===== config.mk =====
export PLATFORM = ihp-sg13g2
export DESIGN_NAME = ex_div
export DESIGN_NICKNAME = d
export VERILOG_FILES = /design/src/rtl/ex_div.sv
export SDC_FILE = /design/constraint.sdc
export NUM_CORES = 1
export LEC_CHECK = 0
export ABC_AREA = 0
export BUFFER_PORTS_ARGS = -buffer_cell sg13g2_buf_2
export CAP_MARGIN = 20
export CORE_MARGIN = 20
export CORE_UTILIZATION = 35
export CTS_CLUSTER_DIAMETER = 60
export DETAILED_ROUTE_END_ITERATION = 7
export GPL_ROUTABILITY_DRIVEN = 0
export PLACE_DENSITY = 0.5
export SKIP_LAST_GASP = 1
export SLEW_MARGIN = 15
export SYNTH_ARGS = -nofsm -noshare
export SYNTH_HDL_FRONTEND = slang
export SYNTH_SLANG_ARGS = --single-unit
export TNS_END_PERCENT = 10

===== constraint.sdc =====
create_clock -name clk -period 3 [get_ports clk]
set_clock_uncertainty 0.1 [all_clocks]
set_input_delay 0.15 -clock clk [delete_from_list [all_inputs] [get_ports clk]]
set_output_delay 0.15 -clock clk [all_outputs]
set_load 0.02 [all_outputs]

===== src/rtl/ex_div.sv =====
// ex_div: 32-step restoring divider for DIV/DIVU in EX; stalls the front end while busy.
// Define DIV_SIGNED_EN to enable signed DIV; without it every operation is unsigned.
module ex_div (
    input  logic        clk,
    input  logic        rst,
    input  logic        div_req,
    input  logic        div_signed,
    input  logic [31:0] div_a,
    input  logic [31:0] div_b,
    input  logic        ex_adv,
    input  logic        refresh,
    output logic        div_stall,
    output logic        div_done,
    output logic [31:0] div_q,
    output logic [31:0] div_r
);
    localparam int unsigned W  = 32;
    localparam int unsigned CW = 6;
    localparam logic [CW-1:0] LAST_STEP = CW'(W - 1);

    typedef enum logic [1:0] {
        IDLE = 2'd0,
        BUSY = 2'd1,
        DONE = 2'd2
    } state_t;

    state_t        state;
    state_t        state_nxt;

    logic [CW-1:0] cnt;
    logic [W-1:0]  quo;
    logic [W-1:0]  rem;
    logic [W-1:0]  dvsr;
    logic [W-1:0]  res_q;
    logic [W-1:0]  res_r;

    logic          start;
    logic          step;
    logic          last;

    logic [W-1:0]  op_a;
    logic [W-1:0]  op_b;
    logic [W:0]    rem_sh;
    logic          ge;
    logic [W-1:0]  quo_nxt;
    logic [W-1:0]  rem_nxt;
    logic [W-1:0]  fin_q;
    logic [W-1:0]  fin_r;

    assign start = (state == IDLE) && div_req && !refresh;
    assign step  = (state == BUSY) && !refresh;
    assign last  = (cnt == LAST_STEP);

`ifdef DIV_SIGNED_EN
    logic neg_a;
    logic neg_b;
    logic q_neg;
    logic r_neg;

    // Operands are latched as magnitudes; signs are reapplied on the last step.
    assign neg_a = div_signed & div_a[W-1];
    assign neg_b = div_signed & div_b[W-1];
    assign op_a  = neg_a ? (~div_a + W'(1)) : div_a;
    assign op_b  = neg_b ? (~div_b + W'(1)) : div_b;
    assign fin_q = q_neg ? (~quo_nxt + W'(1)) : quo_nxt;
    assign fin_r = r_neg ? (~rem_nxt + W'(1)) : rem_nxt;
`else
    logic unused_signed;

    assign unused_signed = div_signed;
    assign op_a  = div_a;
    assign op_b  = div_b;
    assign fin_q = quo_nxt;
    assign fin_r = rem_nxt;
`endif

    // One restoring step: shift the next dividend bit in, subtract if it fits.
    always_comb begin
        rem_sh  = {rem, quo[W-1]};
        ge      = (rem_sh >= {1'b0, dvsr});
        rem_nxt = ge ? W'(rem_sh - {1'b0, dvsr}) : rem_sh[W-1:0];
        quo_nxt = {quo[W-2:0], ge};
    end

    always_ff @(posedge clk) begin
        if (rst) begin
            state <= IDLE;
        end else begin
            state <= state_nxt;
        end
    end

    always_comb begin
        state_nxt = state;
        if (refresh) begin
            state_nxt = IDLE;
        end else begin
            case (state)
                IDLE:    if (div_req) state_nxt = BUSY;
                BUSY:    if (last)    state_nxt = DONE;
                DONE:    if (ex_adv)  state_nxt = IDLE;
                default: state_nxt = IDLE;
            endcase
        end
    end

    // Stall/done are combinational so a flush or reset cancels them in the same cycle.
    always_comb begin
        div_stall = 1'b0;
        div_done  = 1'b0;
        div_q     = '0;
        div_r     = '0;
        if (!rst) begin
            div_q = res_q;
            div_r = res_r;
            if (!refresh) begin
                case (state)
                    IDLE:    div_stall = div_req;
                    BUSY:    div_stall = 1'b1;
                    DONE:    div_done  = 1'b1;
                    default: div_stall = 1'b0;
                endcase
            end
        end
    end

    always_ff @(posedge clk) begin
        if (rst) begin
            cnt   <= '0;
            quo   <= '0;
            rem   <= '0;
            dvsr  <= '0;
            res_q <= '0;
            res_r <= '0;
`ifdef DIV_SIGNED_EN
            q_neg <= 1'b0;
            r_neg <= 1'b0;
`endif
        end else if (start) begin
            cnt   <= '0;
            quo   <= op_a;
            rem   <= '0;
            dvsr  <= op_b;
`ifdef DIV_SIGNED_EN
            // A zero divisor keeps the all-ones quotient unnegated.
            q_neg <= (neg_a ^ neg_b) & (|div_b);
            r_neg <= neg_a;
`endif
        end else if (step) begin
            cnt <= cnt + CW'(1);
            quo <= quo_nxt;
            rem <= rem_nxt;
            if (last) begin
                res_q <= fin_q;
                res_r <= fin_r;
            end
        end
    end

endmodule


* Word level (Yosys, flattened, before mapping)
Index checks and enable logic that the tools add are counted.
** Word-level totals
- Bits of input ports :: 70
- Bits in registers :: 168
- Logic and storage cells :: 42
- Output and inout port bits :: 66
** Operators by class
- $add $sub $neg :: 2
- Reductions and logical operators :: 10
- Muxes and demuxes :: 15
- Equal/unequal tests :: 6
- $lt $le $gt $ge :: 1
- Bitwise logic cells :: 1
** Operators by type and width (number)
- 32-bit two-way mux :: 5
- 33-bit by 32-bit >= comparator with 1-bit output :: 1
- 32-bit subtractor :: 1
- 6-bit by 1-bit adder with 6-bit output, second input constant :: 1
- 6-bit by 5-bit equality test with 1-bit output, second input constant :: 1
- 2-bit two-way mux :: 3
- 2-bit inequality test, second input constant :: 3
- 2-bit case mux with 3 select lines :: 1
- 3-bit AND reduction :: 2
- 1-bit two-way mux :: 5
- 2-bit OR reduction :: 2
- 1-bit logical AND :: 3
- 2-bit by 1-bit equality test with 1-bit output, second input constant :: 1
- 2-bit equality test, second input constant :: 1
- 2-bit zero test :: 1
- 1-bit case mux with 2 select lines :: 1
- 2-bit nonzero test :: 1
- 1-bit zero test :: 1
- 1-bit NOT :: 1

* Longest topological paths before layout
Gate-level depths: netlist of the first run.
- Depth in word-level cells :: 5
- Gate-level depth with buffers :: 15
- Depth with buffers taken out :: 11

* Worst setup path after synthesis of the first run
Ideal clock, no wire load.
- Path type :: flip-flop to flip-flop
- From :: reg rem[14]
- To :: reg rem[29]
- Path buffers :: 4
- Arrival :: 1.731 ns
- Library setup time :: 0.123 ns
- Required time :: 2.777 ns
- Period minus slack after synthesis :: 1.954 ns
- Cell stages (with the launch flop) :: 16
- Slack :: 1.046 ns
- Cell sequence :: dfrbpq_1 buf_16 nor2b_2 nor4_2 and4_1 nand4_1 nand3_1 buf_4 a21o_2 a21oi_2 or2_1 buf_8 buf_16 nor4_2 o21ai_1 nand4_1
** On the way
- Longest elaborated chain between the ends :: 2
- Elaborated cells on any way between the ends :: 3
- Those cells by class :: add/sub (1); order compare (1); mux (1)
** Ends and longest elaborated chain
- start, declared :: line 32 : logic [W-1:0] rem;
- start signal, assigned :: line 152 : rem <= rem_nxt;
- 32-bit subtractor / 33-bit by 32-bit >= comparator with 1-bit output (equally long branches) :: line 81, 80
- 32-bit two-way mux (*) :: line 81 : rem_nxt = ge ? W'(rem_sh - {1'b0, dvsr}) : rem_sh[W-1:0];
Every way passes the cells marked *; elsewhere a longest branch is shown, timed or not.
A chain may end at the register's enable or synchronous reset.

* Worst setup path after layout of the first run
Same ends and word-level chain as after synthesis.

==> results.ini, run 1 <==
[drt]
wl_metal2_mm=20.8
wl_per_cell_um=24.0
vias=9110
postRouteAntennaNets=0
drtIter0Drc=412
vias_per_cell=5.53
wl_mm=39.5
post-route-drc-count=0
wl_metal3_mm=18.2
drt_pass1_iterations=4
wl_metal4_um=535

[status]
violations=max-fanout violations
status=finished, violations left

[cells_and_area]
syn_to_final_growth_pct=25.8
drive_above_1_share_pct=14.2
regArea_um2=8230
nets=1710
multi_input_area_um2=8840
fill_cells=3163
diodes=0
final_area_um2=23100

[critical_path]
crit_fanout=8
r2r_start=rem[14]
endpoint_kind=register
critPathSlowestCell=nand3_1
r2r_cells=13
cp.required_ns=3.15
path_cells=nor2b_2 -> nor4_2 -> a221oi_1 -> and3_1 -> nand3_1 -> a21o_2 -> nor3_2 -> or2_1 -> buf_4 -> buf_2 -> nor3_1 -> o21ai_1 -> nand4_1
r2r_slack_ns=0.35
crit_end=rem[29]
worstSetupPathType=reg -> reg
startpoint=rem[14]
slowest_delay_ns=0.30
arrival_ns=2.80
critPathLaunchType=register
r2r-end=rem[29]

[grt]
grt_busiest_layer=Metal2
antenna_found_initial=0
gr-usage-metal4_pct=0.0773
track_usage_pct=7.21
grt_overflow=0
grt_pass1_wl_mm=62.3
grt_max_degree=17
grt_use_metal2_pct=17.2
first_global_vias=9753
grt_use_metal3_pct=12.1

[min_path]
hp-class=in -> reg
min_from=rst

[sta]
setup_viol=0
fin_crit_sh_pct=88.5
tightest_slew_ns=0.466
setup-tns-final_ns=0
period_minus_slack_ns=2.65
worst_slack_ns=0.346
final_max_slew_viol_count=0
rsz0062_at_grt=false
drv_fanout=1
max_clock_freq_mhz=377
hold_violations=0
relSlewSlack_pct=81.4

[synthesis]
synth_top_area_share_pct=44.9
synth_flop_cell=dfrbpq_1
ys_warn_count=1
syn_inst=1236
synth_common_cells=nand2_1 (197), a21oi_1 (173), dfrbpq_1 (168)
synthTopCellsByArea=dfrbpq_1 (45%), a21oi_1 (8.6%), nand2_1 (7.8%), o21ai_1 (4.8%), nor2b_1 (4.4%)
synth.most_common_cell=nand2_1
avgSynthCellArea_um2=14.8
ys_ff_latch=168
ys_types=37
ys_seq_area_share_pct=44.9
yosys.area.top_type=dfrbpq_1
netlist_area_um2=18300

[place]
place_area_um2=20400
hpwl_mm=30.4
dp_slack_ns=0.336
port_buffers=134

[run]
maxCapViolations=0

[clock_tree]
cts-root-buf=buf_8
clk_latency_ns=0.37
cts.reportedPaths.clkPinSlew_ns=0.03
hold_buffers=66
cts_buffers=49
h-tree-depth=5
tritoncts=built
cts_resized=0
clock_path_buffers=3
cts_num_sinks=168
postCtsSetupBuffers=0

[power_and_ir_drop]
design_power_total_w=0.00628
p_leak_nw=1850
peakVddDrop_v=0.00880
powerDensity_nw_per_um2=272

[floorplan]
floorplan.initialDensity_pct=36.0
die_y_um=269
n_tap_cell=0
io_pins=136
die_area_um2=72300
die_x_um=269
rows=59
core_um2=51000

-- cell usage in the layout (no fill, tap or decap), drive strengths merged --
cell           n
a21oi        178
xor2          18
a22oi         38
or2            6
nand4         11
nor3          26
nor4          17
nand3b         7
and4           3
dfrbpq       168
nand2        197
and2          11
or4            1
a21o          12
a221oi        14
nor2          63
nand2b        49
o21ai         97
xnor2         47
buf          291
tiehi        168
or3            4
nor2b         95
and3           8
dlygate4sd3   66
inv           26
nand3         25
-- cells by family after synthesis --
family	count (synthesis)	share of synthesized area, %
flip-flops	168	44.9
other	1	0.0396
AO/OA/AOI/OAI	339	18.0
AND/OR/NAND/NOR	523	25.1
buffers and inverters	140	6.84
XOR/XNOR	65	5.15
-- critical path: cells and delay by family, from the launching register on --
| kind | cells | cell delay (ns) |
|---|---|---|
| simple gates | 8 | 1.30 |
| compound gates | 3 | 0.53 |
| buf+inv | 2 | 0.34 |
| flops | 1 | 0.25 |
-- flip-flops by register name, indices dropped and copies added (netlist names) --
signal,cells
cnt,6
dvsr,32
quo,32
rem,32
res_q,32
res_r,32
state,2
-- power breakdown --
group	total [W]	switching, W	internal (W)
clock	0.00236	0.000770	0.00159
sequential	0.00314	0.0000428	0.00310
combinational	0.000770	0.000439	0.000331
total	0.00628	0.00125	0.00502
-- worst min path at each step --
stage                           to  depth (start not counted)
after floorplan           state[1]                          1
after global placement    res_q[2]                          2
after detailed placement  res_q[2]                          2
after CTS                 dvsr[26]                          3
after global routing      dvsr[26]                          3
final                     dvsr[26]                          3
-- final cells by class --
cell class,instances,share of cell area (%)
multi-input cells,927,38.3
clock buffers,49,6.52
tie cells,168,5.29
repair buffers,308,13.6
inverters,18,0.425
clock inverters,8,0.189
flip-flops and latches,168,35.7
-- per-layer routing --
metal / share of wire, % / vias up
Metal3: 46 / 87
Metal2: 53 / 4067
Metal1: - / 4956
Metal5: 0 / -
Metal4: 1.4 / 0
-- through the flow --
step | hold WS, ns | std cells | utilization [%]
after CTS | 0.0221 | 1646 | 45.3
after global placement | 0.185 | 1523 | 40.1
after detailed placement | 0.190 | 1523 | 40.1
after global routing | 0.0446 | 1646 | 45.3
after floorplan | 0.109 | 1403 | -
final | 0.0205 | 1646 | 45.3
Power figures use the tool's default switching activity.
==> run 2, diff against run 1 <==
==> constraint.sdc (replaced) <==
create_clock -name clk -period 3 [get_ports clk]
set_clock_uncertainty 0.1 [all_clocks]
set_input_delay 0.6 -clock clk [delete_from_list [all_inputs] [get_ports clk]]
set_output_delay 0.6 -clock clk [all_outputs]
set_load 0.02 [all_outputs]
==> run 2 against run 1 <==
  * The flow still finishes with violations (max-fanout violations)
  * Final area decreased by 4.5%
  * Critical path depth down 1
  * Non-clock buffer count is 61 lower
  * Sequential share of layout area increased by 1.7 points
  * Sequential cell count did not move
  * Worst setup slack improved by 0.13 ns
  * Hold slack better by 0.17 ns
==> results.ini, run 2 (synthesis results as in run 1) <==
[status]
status=finished, violations left
violations=max-fanout violations

[power_and_ir_drop]
powerDensity_nw_per_um2=282
peakVddDrop_v=0.00608
p_leak_nw=1900

[sta]
hold_violations=0
setup_viol=0
final_max_slew_viol_count=0
relSlewSlack_pct=79.9
drv_fanout=1
period_minus_slack_ns=2.52
tightest_slew_ns=0.505
rsz0062_at_grt=false
max_clock_freq_mhz=396
setup-tns-final_ns=0
fin_crit_sh_pct=84.1

[clock_tree]
cts_resized=0
cts.reportedPaths.clkPinSlew_ns=0.03
cts_buffers=49
cts_num_sinks=168
clock_path_buffers=3
hold_buffers=0
h-tree-depth=5
cts-root-buf=buf_8
postCtsSetupBuffers=0
clk_latency_ns=0.37
tritoncts=built

[cells_and_area]
final_common_cell=nand2_1
fin_cells=1585
diodes=0
nets=1649
syn_to_final_growth_pct=20.2
final_cell_mix=nand2_1 (197), a21oi_1 (173), dfrbpq_1 (168), tiehi (168), buf_2 (136)
fill_cells=3216
drive_above_1_share_pct=14.6
final_util_pct=43.2

[drt]
wl_metal4_um=481
drt_pass1_iterations=5
wl_metal2_mm=20.7
wl_metal3_mm=17.7
wl_per_cell_um=24.6
postRouteAntennaNets=0
post-route-drc-count=0
vias=8895
drtIter0Drc=390
vias_per_cell=5.61
wl_mm=38.9

[critical_path]
r2r-end=rem[7]
crit_buf_inv=1
cpLargestDelayFamily=simple AND/OR/NAND/NOR gates
worstSetupPathType=reg -> reg
arrival_ns=2.66
slowest_delay_ns=0.29
path_cells=nor2b_2 -> nor4_2 -> a221oi_1 -> and3_1 -> nand3_1 -> a21o_2 -> nor3_2 -> or2_1 -> buf_1 -> nor2_2 -> xnor2_1 -> a21oi_1
crit_fanout=6
critPathLaunchType=register
critPathSlowestCell=nand3_1
r2r_start=rem[14]
r2r_cells=12
r2r_slack_ns=0.48
endpoint_kind=register
cp.required_ns=3.14

[grt]
first_global_vias=9405
antenna_found_initial=0
grt_pass1_wl_mm=61.4
grt_max_degree=17
grt_overflow=0
track_usage_pct=7.12

[floorplan]
floorplan.initialDensity_pct=36.0
n_tap_cell=0
io_pins=136
core_um2=51000
rows=59
die_x_um=269
die_y_um=269
die_area_um2=72300

[place]
port_buffers=134
place_inst=1528
hpwl_mm=30.5

[min_path]
min_from=res_q[5]
hp-class=reg -> reg
whs_path_depth=2
hold_path_end=res_q[5]

[run]
maxCapViolations=0

-- run 2: cell types whose count changed in the layout (fill, tap and decap cells not counted) --
| cell | change |
|---|---|
| buf_2 | -1 |
| buf_1 | +6 |
| buf_4 | -1 |
| buf_8 | +1 |
| dlygate4sd3_1 | -66 |
-- run 2: cell type report --
type | instances | area, um^2 | share of cell area, %
multi-input combinational | 927 | 8840 | 40.1
sequential | 168 | 8230 | 37.4
timing repair buffer | 247 | 2100 | 9.51
clock buffer | 49 | 1500 | 6.83
tie | 168 | 1220 | 5.54
inverter | 18 | 98.0 | 0.445
clock inverter | 8 | 43.5 | 0.198
-- run 2: report_power, final --
part	internal [W]	switching, W
Sequential	0.00310	0.0000434
Clock	0.00159	0.000766
Combinational	0.000281	0.000434
-- run 2: how the worst max path moves through the flow --
stage          startpoint         to  slack [ns]  cells past startpoint
2_1_floorplan     refresh  div_stall        0.91                      7
3_3_place_gp      rem[14]     rem[7]        0.51                     12
3_5_place_dp      rem[14]     rem[7]        0.47                     12
4_1_cts           rem[14]     rem[7]        0.47                     12
5_1_grt           rem[14]     rem[7]        0.19                     12
6_report          rem[14]     rem[7]        0.48                     12
-- run 2: metrics by stage --
stage	power (W)	worst slack [ns]	hold WS (ns)	area, um^2
floorplan	0.00376	0.913	0.176	19500
global placement	0.00389	0.508	0.185	20500
detailed placement	0.00389	0.473	0.189	20500
CTS	0.00627	0.467	0.197	22000
global route	0.00647	0.186	0.211	22000
finish	0.00622	0.478	0.195	22000
-- run 2: routing by layer --
layer | up-vias | global-route usage [%] | share of wire, %
Metal1 | 4834 | - | -
Metal2 | 3972 | 17.0 | 53
Metal3 | 89 | 12.0 | 46
Metal4 | 0 | 0 | 1.2
Metal5 | - | 0 | 0
-- run 2: worst min-delay path, delay by kind of cell, from the launching register on --
family          cells  cell delay (ns)
compound gates      1             0.05
flops               1             0.17
simple gates        1             0.03
==> run 3, diff against run 2 <==
==> constraint.sdc (replaced) <==
create_clock -name clk -period 2.5 [get_ports clk]
set_clock_uncertainty 0.1 [all_clocks]
set_input_delay 0.5 -clock clk [delete_from_list [all_inputs] [get_ports clk]]
set_output_delay 0.5 -clock clk [all_outputs]
set_load 0.02 [all_outputs]
==> run 3 against run 2 <==
  * The run still ends with max-fanout violations unresolved
  * Sequential power is 20% higher
  * Combinational power is 22% higher
  * Hold slack worse by 0.017 ns
  * Non-clock buffer count is 25 higher
  * Via count is 0.91% higher
  * First-iteration DRC count is 11% lower
  * Register-to-register slack worse by 0.30 ns
  * Core utilization is 0.33 points higher
  * Highest routed layer unchanged
==> results.ini, run 3 (synthesis results as in run 1) <==
[status]
violations=max-fanout violations
status=finished, violations left

[drt]
vias_per_cell=5.58
drt_pass1_iterations=4
post-route-drc-count=0
drtIter0Drc=348
postRouteAntennaNets=0
wl_mm=40.1
wl_per_cell_um=24.9
vias=8976

[critical_path]
critPathSlowestCell=dfrbpq_1
cp.required_ns=2.64
r2r_slack_ns=0.18
r2r-end=res_r[24]
critPathLaunchType=register
path_cells=xor2_1 -> nor4_2 -> and4_1 -> nand4_1 -> and3_2 -> a21oi_2 -> a221oi_1 -> a221oi_1 -> buf_1 -> or3_1 -> and4_1 -> a21oi_1
slowest_delay_ns=0.27
worstSetupPathType=reg -> reg
arrival_ns=2.46
crit_fanout=7
endpoint_kind=register
r2r_start=dvsr[14]
r2r_cells=12

[floorplan]
die_x_um=269
rows=59
die_area_um2=72300
floorplan.initialDensity_pct=36.0
io_pins=136
die_y_um=269
n_tap_cell=0
core_um2=51000

[min_path]
whs_path_depth=2
hold_path_end=state[1]
hp-class=in -> reg
min_from=refresh

[sta]
setup_viol=0
fin_crit_sh_pct=92.8
tightest_slew_ns=0.330
period_minus_slack_ns=2.32
rsz0062_at_grt=true
max_clock_freq_mhz=431
drv_fanout=1
setup-tns-final_ns=0
relSlewSlack_pct=86.9
hold_violations=0
final_max_slew_viol_count=0

[power_and_ir_drop]
powerDensity_nw_per_um2=338
p_leak_nw=1880
peakVddDrop_v=0.00373
design_power_total_w=0.00751

[clock_tree]
clock_path_buffers=3
cts_buffers=49
h-tree-depth=5
cts_resized=0
cts.reportedPaths.clkPinSlew_ns=0.03
cts-root-buf=buf_8
clk_latency_ns=0.38
cts_num_sinks=168
tritoncts=built

[cells_and_area]
final_area_um2=22200
nets=1674
final_cell_mix=nand2_1 (197), a21oi_1 (173), dfrbpq_1 (168), tiehi (168), buf_2 (142)
final_util_pct=43.6
diodes=0
final_common_cell=nand2_1
syn_to_final_growth_pct=21.1
drive_above_1_share_pct=14.7

[place]
hpwl_mm=31.4
place_area_um2=20600
port_buffers=134

[grt]
grt_pass1_wl_mm=62.4
track_usage_pct=7.30
grt_max_degree=17
grt_overflow=0
first_global_vias=9415
antenna_found_initial=0

[run]
maxCapViolations=0

run 3: changes by cell type in the layout (fill, tap and decap cells not counted):
| cell | change |
|---|---|
| buf_4 | +1 |
| buf_2 | +6 |
| buf_1 | +20 |
| buf_8 | -2 |
run 3: through the flow:
stage	std cells	setup slack [ns]	hold WS, ns
2_1_floorplan	1403	0.546	0.176
3_5_place_dp	1549	0.147	0.187
5_1_grt	1610	-0.0160	0.144
4_1_cts	1606	0.128	0.140
6_report	1610	0.180	0.178
3_3_place_gp	1549	0.175	0.184
run 3: worst max-delay path: cells and delay by family, from the launching register on:
kind	cells	cell delay [ns]
XOR/XNOR	1	0.14
AND/OR/NAND/NOR	6	1.01
AO/OA/AOI/OAI	4	0.48
flip-flops	1	0.27
buffers and inverters	1	0.18
run 3: how the worst max path moves through the flow:
stage | slack, ns | endpoint | start | depth (start not counted)
2_1_floorplan | 0.55 | rem[29] | rem[14] | 15
3_3_place_gp | 0.17 | res_r[30] | rem[14] | 12
3_5_place_dp | 0.15 | res_r[30] | rem[14] | 12
4_1_cts | 0.13 | res_r[30] | rem[14] | 12
5_1_grt | -0.02 | res_r[24] | dvsr[14] | 12
6_report | 0.18 | res_r[24] | dvsr[14] | 12
run 3: layout make-up:
cell class,instances,area (um^2)
fill,3264,28800
multi-input combinational,927,8840
sequential,168,8230
timing repair buffer,272,2260
clock buffer,49,1500
tie,168,1220
inverter,18,98.0
clock inverter,8,43.5
run 3: what timing repair did:
item	in CTS	in global routing
setup buffers	0	4
setup endpoints to repair	0	34
hold buffers	0	0
run 3: per-layer routing:
layer,wire (um),GRT usage (%),share of wire (%)
Metal5,0,0,0
Metal4,576,0,1.4
Metal3,18600,12.3,46
Metal2,20900,17.4,52
run 3: report_power, final:
part / switching [W] / internal (W)
combinational: 0.000525 / 0.000349
sequential: 0.0000502 / 0.00372
clock: 0.000950 / 0.00191
total: 0.00152 / 0.00598
